===== src/rtl/line_buffer_feeder.sv =====
`default_nettype none
// ============================================================================
// Module   : line_buffer_feeder
// Function : Band-by-band SRAM walker emitting KER_SIZE-pixel column vectors
// Revision : 1.0
// ============================================================================
module line_buffer_feeder #(
    parameter int KER_SIZE = 3,
    parameter int DATA_W   = 8,
    parameter int IMG_W    = 16,
    parameter int IMG_H    = 16,
    parameter int ADDR_W   = 8
) (
    input  logic                       clk,
    input  logic                       rstn,
    input  logic                       start,
    input  logic                       abort,
    input  logic [ADDR_W-1:0]          base_addr,
    output logic                       sram_re,
    output logic [ADDR_W-1:0]          sram_addr,
    input  logic [DATA_W-1:0]          sram_rdata,
    output logic                       col_valid,
    output logic [KER_SIZE*DATA_W-1:0] col_data,
    output logic                       row_done,
    output logic                       flush,
    output logic                       busy,
    output logic                       done
);

    localparam int c_k_w = $clog2(KER_SIZE);
    localparam int c_c_w = (IMG_W > 1) ? $clog2(IMG_W) : 1;
    localparam int c_r_w = (IMG_H > KER_SIZE) ? $clog2(IMG_H - KER_SIZE + 1) : 1;

    localparam logic [c_k_w-1:0]  c_k_last   = c_k_w'(KER_SIZE - 1);
    localparam logic [c_c_w-1:0]  c_c_last   = c_c_w'(IMG_W - 1);
    localparam logic [c_r_w-1:0]  c_r_last   = c_r_w'(IMG_H - KER_SIZE);
    localparam logic [ADDR_W-1:0] c_row_step = ADDR_W'(IMG_W);

    localparam logic [2:0] c_st_idle   = 3'd0;
    localparam logic [2:0] c_st_flush  = 3'd1;
    localparam logic [2:0] c_st_read   = 3'd2;
    localparam logic [2:0] c_st_drain1 = 3'd3;
    localparam logic [2:0] c_st_drain2 = 3'd4;
    localparam logic [2:0] c_st_rowend = 3'd5;
    localparam logic [2:0] c_st_done   = 3'd6;

    logic [2:0]                 state_q, state_d;
    logic [c_r_w-1:0]           r_q, r_d;
    logic [c_c_w-1:0]           c_q, c_d;
    logic [c_k_w-1:0]           k_q, k_d;
    logic [ADDR_W-1:0]          row_base_q, row_base_d;
    logic [ADDR_W-1:0]          col_base_q, col_base_d;
    logic [ADDR_W-1:0]          addr_q, addr_d;
    logic                       rd_vld_q, rd_vld_d;
    logic [c_k_w-1:0]           rd_tag_q, rd_tag_d;
    logic                       col_valid_q, col_valid_d;
    logic [KER_SIZE*DATA_W-1:0] col_data_q, col_data_d;
    logic                       flush_pend_q, flush_pend_d;
    logic                       abort_hit;

    assign abort_hit = abort && (state_q != c_st_idle);

    always_ff @(posedge clk or negedge rstn) begin
        if (!rstn) begin
            state_q <= c_st_idle;
        end else begin
            state_q <= state_d;
        end
    end

    always_comb begin
        state_d = state_q;
        case (state_q)
            c_st_idle:   if (start) state_d = c_st_flush;
            c_st_flush:  state_d = c_st_read;
            c_st_read:   if (k_q == c_k_last && c_q == c_c_last) state_d = c_st_drain1;
            c_st_drain1: state_d = c_st_drain2;
            c_st_drain2: state_d = c_st_rowend;
            c_st_rowend: state_d = (r_q == c_r_last) ? c_st_done : c_st_read;
            c_st_done:   state_d = c_st_idle;
            default:     state_d = c_st_idle;
        endcase
        if (abort_hit) begin
            state_d = c_st_idle;
        end
    end

    always_comb begin
        sram_re   = (state_q == c_st_read);
        sram_addr = (state_q == c_st_read) ? addr_q : '0;
        flush     = (state_q == c_st_flush) || flush_pend_q;
        busy      = (state_q == c_st_flush)  || (state_q == c_st_read) ||
                    (state_q == c_st_drain1) || (state_q == c_st_drain2) ||
                    (state_q == c_st_rowend);
        row_done  = (state_q == c_st_rowend);
        done      = (state_q == c_st_done);
    end

    assign col_valid = col_valid_q;
    assign col_data  = col_data_q;

    // Address walks down a column by row_step per tap, then hops to the next column base.
    always_comb begin
        r_d        = r_q;
        c_d        = c_q;
        k_d        = k_q;
        row_base_d = row_base_q;
        col_base_d = col_base_q;
        addr_d     = addr_q;
        case (state_q)
            c_st_idle: begin
                if (start) begin
                    r_d        = '0;
                    c_d        = '0;
                    k_d        = '0;
                    row_base_d = base_addr;
                    col_base_d = base_addr;
                    addr_d     = base_addr;
                end
            end
            c_st_read: begin
                if (k_q == c_k_last) begin
                    k_d = '0;
                    if (c_q != c_c_last) begin
                        c_d        = c_q + 1'b1;
                        col_base_d = col_base_q + 1'b1;
                        addr_d     = col_base_q + 1'b1;
                    end
                end else begin
                    k_d    = k_q + 1'b1;
                    addr_d = addr_q + c_row_step;
                end
            end
            c_st_rowend: begin
                if (r_q != c_r_last) begin
                    r_d        = r_q + 1'b1;
                    c_d        = '0;
                    k_d        = '0;
                    row_base_d = row_base_q + c_row_step;
                    col_base_d = row_base_q + c_row_step;
                    addr_d     = row_base_q + c_row_step;
                end
            end
            default: ;
        endcase
    end

    // Read tag travels one cycle behind the request, matching SRAM latency.
    always_comb begin
        rd_vld_d     = (state_q == c_st_read);
        rd_tag_d     = k_q;
        col_valid_d  = rd_vld_q && (rd_tag_q == c_k_last);
        col_data_d   = col_data_q;
        flush_pend_d = abort_hit;
        if (rd_vld_q) begin
            for (int i = 0; i < KER_SIZE; i++) begin
                if (rd_tag_q == c_k_w'(i)) begin
                    col_data_d[i*DATA_W +: DATA_W] = sram_rdata;
                end
            end
        end
        if (abort_hit) begin
            rd_vld_d    = 1'b0;
            col_valid_d = 1'b0;
            col_data_d  = col_data_q;
        end
    end

    always_ff @(posedge clk or negedge rstn) begin
        if (!rstn) begin
            r_q          <= '0;
            c_q          <= '0;
            k_q          <= '0;
            row_base_q   <= '0;
            col_base_q   <= '0;
            addr_q       <= '0;
            rd_vld_q     <= 1'b0;
            rd_tag_q     <= '0;
            col_valid_q  <= 1'b0;
            col_data_q   <= '0;
            flush_pend_q <= 1'b0;
        end else begin
            r_q          <= r_d;
            c_q          <= c_d;
            k_q          <= k_d;
            row_base_q   <= row_base_d;
            col_base_q   <= col_base_d;
            addr_q       <= addr_d;
            rd_vld_q     <= rd_vld_d;
            rd_tag_q     <= rd_tag_d;
            col_valid_q  <= col_valid_d;
            col_data_q   <= col_data_d;
            flush_pend_q <= flush_pend_d;
        end
    end

endmodule
`default_nettype wire


===== config.mk =====
export PLATFORM = ihp-sg13g2
export DESIGN_NAME = line_buffer_feeder
export DESIGN_NICKNAME = d
export VERILOG_FILES = /design/src/rtl/line_buffer_feeder.sv
export SDC_FILE = /design/constraint.sdc
export NUM_CORES = 1
export LEC_CHECK = 0
export ABC_AREA = 1
export ABC_CLOCK_PERIOD_IN_PS = 2800
export BUFFER_PORTS_ARGS = -buffer_cell sg13g2_buf_2
export CAP_MARGIN = 30
export CORE_ASPECT_RATIO = 1.1
export CORE_MARGIN = 20
export CORE_UTILIZATION = 45
export CTS_BUF_LIST = sg13g2_buf_8 sg13g2_buf_16
export DETAILED_ROUTE_END_ITERATION = 8
export GPL_TIMING_DRIVEN = 0
export PLACE_DENSITY = 0.64
export REMOVE_ABC_BUFFERS = 1
export SYNTH_ARGS = -nofsm -noshare
export SYNTH_HDL_FRONTEND = slang
export SYNTH_SLANG_ARGS = --single-unit

===== constraint.sdc =====
create_clock -name clk -period 2.8 [get_ports clk]
set_clock_uncertainty 0.1 [all_clocks]
set_input_delay 0.56 -clock clk [delete_from_list [all_inputs] [get_ports clk]]
set_output_delay 0.56 -clock clk [all_outputs]
set_load 0.02 [all_outputs]

# Word level (Yosys, flattened, before mapping)
# Cells that the tools add are included.
[word_totals]
regBits = 66
input_bits = 20
output_inout_bits = 38
word_cells = 89
[classes]
addsub = 6
n_eq_ne = 20
n_mux = 27
bitwise_logic = 1
n_reduce_logical = 21
[ops]
columns = ["operator", "count"]
rows = [
  ["8-bit two-way mux", 6],
  ["8-bit case mux with 3 select lines", 2],
  ["4-bit two-way mux", 5],
  ["3-bit case mux with 6 select lines", 1],
  ["8-bit by 5-bit adder with 8-bit output (second input constant)", 2],
  ["8-bit case mux with 2 select lines", 1],
  ["3-bit AND reduction", 5],
  ["3-bit two-way mux", 4],
  ["4-bit case mux with 3 select lines", 1],
  ["3-bit equality test (second input constant)", 3],
  ["4-bit by 1-bit adder with 4-bit output (second input constant)", 2],
  ["8-bit by 1-bit adder with 8-bit output (second input constant)", 1],
  ["4-bit equality test (second input constant)", 2],
  ["4-bit != test (second input constant)", 2],
  ["4-bit case mux with 2 select lines", 1],
  ["3-bit by 2-bit equality test with 1-bit output (second input constant)", 2],
  ["2-bit two-way mux", 3],
  ["2-bit by 1-bit != test with 1-bit output (second input constant)", 3],
  ["2-bit case mux with 3 select lines", 1],
  ["3-bit nonzero test", 2],
  ["1-bit logical OR", 5],
  ["5-bit AND reduction", 1],
  ["2-bit equality test (second input constant)", 2],
  ["4-bit AND reduction", 1],
  ["14 further kinds", 17],
]

# Logic depth before layout (Yosys ltp)
# Gate-level depths: netlist of run 1.
[depth]
word_depth = 5
mapped_depth = 11
ltp_nobuf = 10

# Least setup slack after synthesis of run 1
# Ideal clock, no wire load.
[synth_path]
path_type = "input port to flip-flop"
startpoint = "input port start"
endpoint = "register col_base_q[4]"
setup_time_ps = 126
arrival_time_ps = 1217
required_ps = 2574
setup_slack_ps = 1357
path_stages = 9
n_path_buf = 1
path_cell_list = "nor2_1 > inv_1 > nand2_2 > nor2_2 > nand2_2 > nor2_2 > buf_8 > nand2_2 > o21ai_1"
[synth_via]
elab_chain_cells = 2
[synth_lines]
columns = ["element", "line_no", "text"]
rows = [
  ["start, declared", "16", "input logic start,"],
  ["2-bit != test (no source line)", "-", ""],
  ["5-bit AND reduction (no source line)", "-", ""],
  ["end signal, assigned", "187", "col_base_q <= col_base_d;"],
  ["end, declared", "52", "logic [ADDR_W-1:0] col_base_q, col_base_d;"],
]
# No other way between the ends.
# A chain may end at the register's enable or synchronous reset.

# Final worst setup path of run 1
[layout_path]
startpoint = "register state_q[0]"
endpoint = "output port sram_addr[3]"
[layout_via]
elab_chain_cells = 2
[layout_lines]
columns = ["element", "line_no", "text"]
rows = [
  ["start, declared", "47", "logic [2:0] state_q, state_d;"],
  ["start signal, assigned", "65", "state_q <= c_st_idle;"],
  ["start signal, assigned", "67", "state_q <= state_d;"],
  ["3-bit by 2-bit equality test with 1-bit output", "90", "sram_addr = (state_q == c_st_read) ? addr_q : '0;"],
  ["8-bit two-way mux", "90", ""],
  ["end, declared", "20", "output logic [ADDR_W-1:0] sram_addr,"],
]
# No other way between the ends.

==> results of run 1 <==
[flip-flops by register name (all words and copies together), names as in the netlist]
signal,cells
col_data,24
addr_q,8
col_base_q,8
row_base_q,8
c_q,4
r_q,4
state_q,3
k_q,2
rd_tag_q,2
col_valid,1
flush_pend_q,1
rd_vld_q,1
[kinds of logic after synthesis]
group	Yosys count	share of synthesized area
buffers and inverters	62	0.06885
xor gates and xnor gates	3	0.007545
muxes	3	0.009431
and+or+nand+nor	161	0.2267
AOI/OAI and AO/OA	79	0.1273
DFF	66	0.5602
[metal layers]
layer | track usage | part of all wire | wire (microns)
Metal2 | 0.1658 | 0.49 | 5611
Metal3 | 0.1119 | 0.47 | 5291
Metal4 | 0.0005784 | 0.042 | 473
Metal5 | 0 | 0 | 0
[layout make-up]
cell class | instances | area [sq um]
Sequential cell | 66 | 3233
Clock inverter | 14 | 76.20
Multi-Input combinational cell | 246 | 2141
Timing Repair Buffer | 84 | 713.1
Inverter | 51 | 288.5
Clock buffer | 17 | 749.3
Fill cell | 651 | 4991
[synthesized netlist by cell type, drive strengths merged]
master,count
a21o,1
a21oi,26
a22oi,5
buf,11
dfrbpq,66
inv,51
mux2,3
nand2,69
nand2b,2
nand3,21
nand3b,3
nand4,1
nor2,54
nor2b,3
nor3,8
o21ai,47
xnor2,2
xor2,1
[worst max-delay path, cell delays in order (launching register included)]
cell and delay (ns):
dfrbpq_1 0.23, inv_4 0.05, nand3_1 0.17, buf_1 0.22, buf_1 0.21, nor2_1 0.09, buf_2 0.12
[per-stage QoR]
stage / utilization / total power [uW] / std cells / cell area, sq um / worst slack [ns]
5_1_grt: 0.5906 / 4419 / 478 / 7201 / 0.5702
3_5_place_dp: 0.5229 / 3007 / 447 / 6376 / 0.9412
4_1_cts: 0.5906 / 4245 / 478 / 7201 / 0.6629
6_report: 0.5906 / 4213 / 478 / 7201 / 0.7640
2_1_floorplan: - / 2615 / 363 / 5663 / 1.130
3_3_place_gp: 0.5068 / 2943 / 420 / 6180 / 0.6199
[where the power goes]
part	internal, uW	switching, uW
sequential	1810	140
combinational	373	662
clock	868	355
[worst min-delay path by stage]
stage	startpoint	endpoint	slack, ns
after CTS	k_q[1]	rd_tag_q[1]	0.11
after detailed placement	k_q[1]	rd_tag_q[1]	0.1
final	k_q[1]	rd_tag_q[1]	0.11
after global placement	k_q[1]	rd_tag_q[1]	0.1
after floorplan	k_q[1]	rd_tag_q[1]	0.09
after global routing	k_q[1]	rd_tag_q[1]	0.13
==> results.md, run 1 <==
* Slew Viols, Final at 0
* R2R Path Start: state_q[0]
* Clock tree sinks at 66
* Final ANT Viol Nets at 0
* HPWL Detailed at 8.653 mm
* R2R setup slack at 0.94 ns
* Hold depth at 0
* Max-fanout violation count at 1
* Nature of the critical path endpoint: output pin
* Peak VDD IR at 0.006140 V
* Setup TNS after final layout at 0 ns
* Worst-Skew Late Latency at between 0.2 and 0.3 ns
* Drc violations at 0
* Leakage at 0.3598 uW
* N_diodes at 0
* Post-CTS setup buffers at 0
* Row count at 30
* Yosys warnings at 1
* Routed wire per std cell at about 24 microns
* Worst slew pin tran at 0.3347 ns
* Layout overhead on the synthesized area at 24.77%
* Root buf cell: buf_8
* Pwr dens at 585.0 nW/um^2
* Yosys reg bits at 66
* Critical Path AT at 1.38 ns
* Outcome: finished with violations
* Final net count at just under 500
* Iter 0 DRT Violations at between 100 and 150
* Die H at roughly 160 microns
* Synth top area share at 0.5602
* Largest net degree at the start of global routing at 17
* Synth top area cells: dfrbpq_1, nand2_1, o21ai_1, nor2_1, inv_1
* Startpoint types: flip-flop
* Vias at 2761
* IO Port Bufs at 57
* H-tree Lvls at 4
* Hold crit path type: flip-flop to flip-flop
* Critical path origin: state_q[0]
* CTS tree: built
* Number of global-route vias before repair at 2759
* Post-CTS resize count at 0
* Initial antenna violation count at 0
* Clock-pin slew on the worst setup and hold paths at 0.03 ns
* Total routed wirelength at 11.38 mm
* Tap cells at 0
* Reg2Reg Depth at 13
* Max Root-Sink Buffers at 2
* Commonest non-fill, non-tap cell in the layout: dfrbpq_1
* Failing checks: fanout limit
* Sequential-to-total area share from yosys stat at 0.5602
* Data required, critical path at ~2.1 ns
* Largest area contributor in the netlist: dfrbpq_1
* Fin crit period at roughly 2.0 ns
* Initial Util at 0.4734
* Synth unique cells at 26
* Commonest cells after routing, fill and taps aside: dfrbpq_1, inv_1, nand2_1
* Max_cap viols at 0
* Clock buffer count from CTS at 17
* Worst relative slew slack at 0.8665
* Final period util at 0.7272
* Reg-to-Reg End: col_base_q[2]
* Final setup viols at 0
* RSZ-0062 raised after global routing: false
* GRT overflow at 0
* Share of layout cells above drive strength 1 at 0.1904
* Die area at 23500 sq um
* CP Class: flip-flop to output pin
* Max Clk Rate at 491.1 MHz
* Die X-Extent at ~150 microns
* GRT Overall Usage at 0.06815
* Number of iterations in the first detailed-routing pass at 4
* Vias per std cell at 5.776
* CP max FO at 8
* Hold_ws at 0.1097 ns
* Cell Area, Synth at 5772 sq um
* Final RePlAce weighted congestion at 0.5107
* Hold buffers post-CTS at 0
* Placeable Area at about 12000 sq um
* First-pass GRT wire length at ~18 mm
* Final Hold Vio Count at 0
* Top Ports at 58
* Synthesized area per cell at 15.43 sq um
* Critical path endpoint: sram_addr[3]
* Cells after Synth at 374
Note: power is estimated with default switching activity, not from simulation.
==> run 2: changes to the inputs <==
--- a/config.mk
+++ b/config.mk
@@ -6,7 +6,7 @@
 export NUM_CORES = 1
 export LEC_CHECK = 0
 export ABC_AREA = 1
-export ABC_CLOCK_PERIOD_IN_PS = 2800
+export ABC_CLOCK_PERIOD_IN_PS = 2000
 export BUFFER_PORTS_ARGS = -buffer_cell sg13g2_buf_2
 export CAP_MARGIN = 30
 export CORE_ASPECT_RATIO = 1.1
==> constraint.sdc (replaced) <==
create_clock -name clk -period 2 [get_ports clk]
set_clock_uncertainty 0.1 [all_clocks]
set_input_delay 0.4 -clock clk [delete_from_list [all_inputs] [get_ports clk]]
set_output_delay 0.4 -clock clk [all_outputs]
set_load 0.02 [all_outputs]
==> results.md, run 2 (same netlist as run 1, synthesis figures left out) <==
* Hold_ws at 0.1083 ns (-0.001325 ns)
* RSZ-0062 raised after global routing: false
* Crit-path slowest cell: dfrbpq_1
* Tap cells at 0 (unchanged)
* Worst slew pin tran at 0.3376 ns (+0.002833 ns)
* Final ANT Viol Nets at 0 (unchanged)
* CP Class: flip-flop to flip-flop
* Sequential share of power at 0.463 (about the same)
* GRT overflow at 0 (unchanged)
* Vias at 2781 (+0.72%)
* Final setup viols at 0 (unchanged)
* HPWL Detailed at 8.653 mm (unchanged)
* Row count at 30 (unchanged)
* Peak VDD IR at 0.008569 V (+40%)
* Setup TNS after final layout at 0 ns (unchanged)
* Final RePlAce weighted congestion at 0.5107 (unchanged)
* Clock-pin slew on the worst setup and hold paths at 0.03 ns (about the same)
* Number of iterations in the first detailed-routing pass at 4 (unchanged)
* Placed insts at 447 (unchanged)
* Startpoint types: flip-flop
* Fin crit period at 1.803 ns
* Leakage at 0.3581 uW (-0.46%)
* Outcome: finished with violations
* Final net count at 487 (+0.21%)
* Worst-Skew Late Latency at 0.29 ns (about the same)
* Sw Share at 0.2748 (about the same)
* Initial Util at 0.4734 (unchanged)
* Crit-path most repeated cell: nor2_2
* CP max FO at 8 (unchanged)
* Clock tree sinks at 66 (unchanged)
* Final Hold Vio Count at 0 (unchanged)
* Largest net degree at the start of global routing at 17 (unchanged)
* Total routed wirelength at 11.39 mm (about the same)
* First-pass GRT wire length at 17.83 mm (unchanged)
* Layout overhead on the synthesized area at 24.99%
* Share of layout cells above drive strength 1 at 0.1962 (+0.005866)
* Slowest stage delay, CP at 0.25 ns (+0.02 ns)
* Non-filler instance count after layout at 479 (+0.21%)
* Finished Cell Area at 7214 sq um (+0.18%)
* Max_cap viols at 0 (unchanged)
* GRT Overall Usage at 0.06815 (unchanged)
* Clock power frac at 0.290 (about the same)
* Routed wire per std cell at 23.77 microns (-0.12%)
* CTS tree: built
* Commonest non-fill, non-tap cell in the layout: dfrbpq_1
* FILL cells at 655 (+0.61%)
* Largest register FFs at 24 (unchanged)
* IO Port Bufs at 57 (unchanged)
* DP Area at 6376 sq um (unchanged)
* Max Root-Sink Buffers at 2 (unchanged)
* Placeable Area at 12190 sq um (unchanged)
* Critical Path AT at 1.86 ns (+0.48 ns)
* Failing checks: fanout limit
* Number of global-route vias before repair at 2759 (unchanged)
* Initial antenna violation count at 0 (unchanged)
* Die X-Extent at 148.0 microns (unchanged)
* Slew Viols, Final at 0 (unchanged)
* Gate power share at 0.248 (+0.002)
* Data required, critical path at 2.06 ns (-0.08 ns)
* Hold crit path type: flip-flop to flip-flop
* Top Ports at 58 (unchanged)
* Setup WS pre-CTS at 0.1412 ns (-0.8000 ns)
* Clock buffer count from CTS at 17 (unchanged)
* Final period util at 0.9015
* Die area at 23500 sq um (unchanged)
* Drc violations at 0 (unchanged)
* Root buf cell: buf_8
* Pwr dens at 819.7 nW/um^2 (+40%)
* N_diodes at 0 (unchanged)
* Worst relative slew slack at 0.8654 (-0.001130)
* Cell Int Power at 4288 uW (+40%)
* Vias per std cell at 5.806 (+0.51%)
* Iter 0 DRT Violations at 143 (-3.4%)
* Nature of the critical path endpoint: flip-flop
* Die H at 158.8 microns (unchanged)
* Commonest cells after routing, fill and taps aside: dfrbpq_1, inv_1, nand2_1
* H-tree Lvls at 4 (unchanged)
* Critical Path, Cell by Cell: inv_4 > nor2_2 > nand2_2 > buf_1 > buf_1 > nand2_2 > nor2_2 > nor2_2 > nand2_2 > nor2_2 > buf_2 > nand2_1 > o21ai_1
* Hold buffers post-CTS at 0 (unchanged)
* Fin worst setup slack at 0.1971 ns (-0.5669 ns)
* Max-fanout violation count at 1 (unchanged)
* Max Clk Rate at 554.7 MHz
* Net Switching at 1625 uW (+40%)
[run 2: cell types whose count changed in the layout (fill, tap and decap cells not counted), sizes merged]
| cell | previous run | this run |
|---|---|---|
| buf | 101 | 102 |
[run 2: routing by layer]
| layer | track usage | wire (microns) | part of all wire | vias to the layer above |
|---|---|---|---|---|
| Metal5 | 0 | 0 | 0 | - |
| Metal4 | 0.0005784 | 347 | 0.030 | 0 |
| Metal3 | 0.1119 | 5273 | 0.46 | 54 |
| Metal2 | 0.1658 | 5764 | 0.51 | 1266 |
| Metal1 | - | - | - | 1461 |
[run 2: final timing paths]
check                           start       endpoint  slack, ns  depth (start not counted)
max in group asynchronous        rstn  col_base_q[4]       0.88                          4
min in group asynchronous        rstn   col_data[11]       0.34                          2
min reg2reg                    k_q[1]    rd_tag_q[1]       0.11                          0
max reg2reg                state_q[0]  col_base_q[3]       0.20                         13
max                        state_q[0]  col_base_q[3]       0.20                         13
min                            k_q[1]    rd_tag_q[1]       0.11                          0
[run 2: final cells by class]
class                   instances  area (sq um)  area share
clock buffers                  17         749.3      0.1039
multi-input cells             246          2141      0.2968
flip-flops and latches         66          3233      0.4482
inverters                      51         288.5     0.03999
clock inverters                14         76.20     0.01056
repair buffers                 85         725.8      0.1006
[run 2: power by group through the flow]
stage          sequential [uW]  clock [uW]  combinational (uW)
2_1_floorplan             2820           0                 840
5_1_grt                   2770        1780                1640
6_report                  2730        1710                1470
3_3_place_gp              2740           0                1380
4_1_cts                   2740        1730                1470
3_5_place_dp              2750           0                1460
[run 2: what timing repair did]
item	4_1_cts	5_1_grt
endpoints found under the hold margin	0	0
setup buffers	0	1
setup endpoints to repair	0	12
resized for setup	0	3
[run 2: stage by stage]
stage	total power, uW	utilization
after floorplan	3661	-
after global routing	6199	0.5917
after CTS	5943	0.5906
after global placement	4120	0.5068
final	5913	0.5917
after detailed placement	4210	0.5229
[run 2: critical path: cells and delay by family (launching register included)]
| family | cells | cell delay [ns] |
|---|---|---|
| AOI/OAI and AO/OA | 1 | 0.05 |
| buffers and inverters | 4 | 0.55 |
| and+or+nand+nor | 8 | 0.72 |
| DFF | 1 | 0.25 |
==> run 3: changes to the inputs <==
--- a/config.mk
+++ b/config.mk
@@ -15,7 +15,7 @@
 export CTS_BUF_LIST = sg13g2_buf_8 sg13g2_buf_16
 export DETAILED_ROUTE_END_ITERATION = 8
 export GPL_TIMING_DRIVEN = 0
-export PLACE_DENSITY = 0.64
+export PLACE_DENSITY_LB_ADDON = 0.3
 export REMOVE_ABC_BUFFERS = 1
 export SYNTH_ARGS = -nofsm -noshare
 export SYNTH_HDL_FRONTEND = slang
==> results.md, run 3 (same netlist as run 1, synthesis figures left out) <==
* Buf/Inv on CP at 5 (+1)
* Total routed wirelength at 11.46 mm (+0.65%)
* Metal2 WL at 6.192 mm (+7.4%)
* Routed wire per std cell at 23.72 microns (-0.18%)
* Hold crit path type: flip-flop to flip-flop
* Iter 0 DRT Violations at 132 (-7.7%)
* Hold Startpoint: k_q[1]
* Max Clk Rate at 559.5 MHz (+0.87%)
* Failing checks: fanout limit
* Drc violations at 0 (unchanged)
* Final Hold Vio Count at 0 (unchanged)
* Share of layout cells above drive strength 1 at 0.1946 (-0.001625)
* Commonest non-fill, non-tap cell in the layout: dfrbpq_1
* Row count at 30 (unchanged)
* Fin worst setup slack at 0.2126 ns (+0.01548 ns)
* Slew Viols, Final at 0 (unchanged)
* Tap cells at 0 (unchanged)
* Commonest cells after routing, fill and taps aside: dfrbpq_1, inv_1, nand2_1
* Setup WS pre-CTS at -0.1081 ns (-0.2493 ns)
* Vias at 2764 (-0.61%)
* Max Root-Sink Buffers at 2 (unchanged)
* Final ANT Viol Nets at 0 (unchanged)
* R2R Path Start: state_q[0]
* Number of global-route vias before repair at 2773 (+0.51%)
* R2R setup slack at 0.21 ns (+0.02 ns)
* Max_cap viols at 0 (unchanged)
* Nature of the critical path endpoint: flip-flop
* CTS tree: built
* Die H at 158.8 microns (unchanged)
* Worst relative slew slack at 0.8678 (+0.002450)
* Slowest stage delay, CP at 0.25 ns (about the same)
* Startpoint types: flip-flop
* CP Class: flip-flop to flip-flop
* Root buf cell: buf_8
* Initial Util at 0.4734 (unchanged)
* FILL cells at 649 (-0.92%)
* First-pass GRT wire length at 17.70 mm (-0.77%)
* Data required, critical path at 2.07 ns (about the same)
* Die X-Extent at 148.0 microns (unchanged)
* RSZ-0062 raised after global routing: false
* H-tree Lvls at 4 (unchanged)
* IO Port Bufs at 57 (unchanged)
* Pwr dens at 820.6 nW/um^2 (+0.11%)
* Reg2Reg Depth at 13 (unchanged)
* Number of iterations in the first detailed-routing pass at 4 (unchanged)
* Clock tree sinks at 66 (unchanged)
* Peak VDD IR at 0.01672 V (+95%)
* Final period util at 0.8937 (-0.007740)
* Hold depth at 0 (unchanged)
* GRT Overall Usage at 0.06773 (-0.0004241)
* Hold buffers post-CTS at 0 (unchanged)
* Critical Path, Cell by Cell: inv_4 > nor2_2 > nand2_2 > buf_1 > buf_2 > nand2_2 > nor2_2 > nor2_2 > nand2_2 > nor2_2 > buf_1 > buf_1 > o21ai_1
* Multi-input gate area at 2141 sq um (unchanged)
* Crit-path most repeated cell: nor2_2
* HPWL Detailed at 8.670 mm (+0.19%)
* Crit-path slowest cell: dfrbpq_1
* Critical path's top delay family: buffers and inverters
* Hold worst-path end: rd_tag_q[1]
* Metal3 wire length at 4.997 mm (-5.2%)
* Max Used Layer: Metal4
* Placed insts at 449 (+0.45%)
* Largest net degree at the start of global routing at 17 (unchanged)
* CP Depth at 13 (unchanged)
* Clock-pin slew on the worst setup and hold paths at 0.03 ns (about the same)
* Die area at 23500 sq um (unchanged)
* CP max FO at 8 (unchanged)
* Leakage at 0.3581 uW (about the same)
* Final RePlAce weighted congestion at 0.5083 (-0.47%)
* Outcome: finished with violations
* Vias per std cell at 5.723 (-1.4%)
* Largest register FFs at 24 (unchanged)
* Reg-to-Reg End: addr_q[2]
* Metal4 wire len at 269 microns (-22%)
* Max-fanout violation count at 1 (unchanged)
* Final net count at 491 (+0.82%)
* Worst slew pin tran at 0.3314 ns (-0.006144 ns)
* FF/Latch Area at 3233 sq um (unchanged)
* Setup TNS after final layout at 0 ns (unchanged)
* Final setup viols at 0 (unchanged)
* Initial antenna violation count at 0 (unchanged)
* Non-filler instance count after layout at 483 (+0.84%)
* Worst-Skew Late Latency at 0.30 ns (about the same)
* Critical Path AT at 1.86 ns (about the same)
* Placeable Area at 12190 sq um (unchanged)
* Fin crit period at 1.787 ns (-0.01548 ns)
* N_diodes at 0 (unchanged)
* Layout overhead on the synthesized area at 25.50%
* Clock buffer count from CTS at 17 (unchanged)
* Top Ports at 58 (unchanged)
* GRT overflow at 0 (unchanged)
* Design Power at 5943 uW (+0.51%)
-- run 3: cell count changes in the layout (fill, tap and decap cells not counted) --
cell / delta
buf_1: +4
-- run 3: worst max-delay path by stage --
| stage | startpoint | end | slack (ns) |
|---|---|---|---|
| 2_1_floorplan | state_q[2] | addr_q[0] | 0.33 |
| 3_3_place_gp | state_q[0] | addr_q[2] | -0.16 |
| 3_5_place_dp | state_q[0] | addr_q[2] | -0.11 |
| 4_1_cts | state_q[0] | addr_q[2] | 0.09 |
| 5_1_grt | state_q[0] | addr_q[2] | 0.06 |
| 6_report | state_q[0] | addr_q[2] | 0.21 |
-- run 3: layer usage --
| layer | vias to the layer above | track usage |
|---|---|---|
| Metal3 | 59 | 0.1068 |
| Metal1 | 1469 | - |
| Metal5 | - | 0 |
| Metal2 | 1236 | 0.1710 |
| Metal4 | 0 | 0 |
-- run 3: final cells by class --
class | instances | share of cell area
Timing Repair Buffer | 89 | 0.1042
Clock buffer | 17 | 0.1035
Clock inverter | 14 | 0.01052
Multi-Input combinational cell | 246 | 0.2956
Inverter | 51 | 0.03983
Sequential cell | 66 | 0.4464
-- run 3: power breakdown --
group	internal (uW)	total (uW)	switching [uW]
Clock	1220	1710	494
Combinational	545	1490	948
Sequential	2540	2740	200
Total	4300	5940	1640
-- run 3: repair_timing --
item,in CTS,in global routing
pin swaps,1,1
setup buffers,1,3
resized for setup,2,1
setup endpoints to repair,10,10
-- run 3: through the flow --
step,utilization,hold slack [ns],area (sq um)
3_3_place_gp,0.5068,0.09648,6180
2_1_floorplan,-,0.09302,5663
6_report,0.5940,0.1009,7243
4_1_cts,0.5927,0.1027,7227
3_5_place_dp,0.5241,0.1032,6390
5_1_grt,0.5940,0.07753,7243
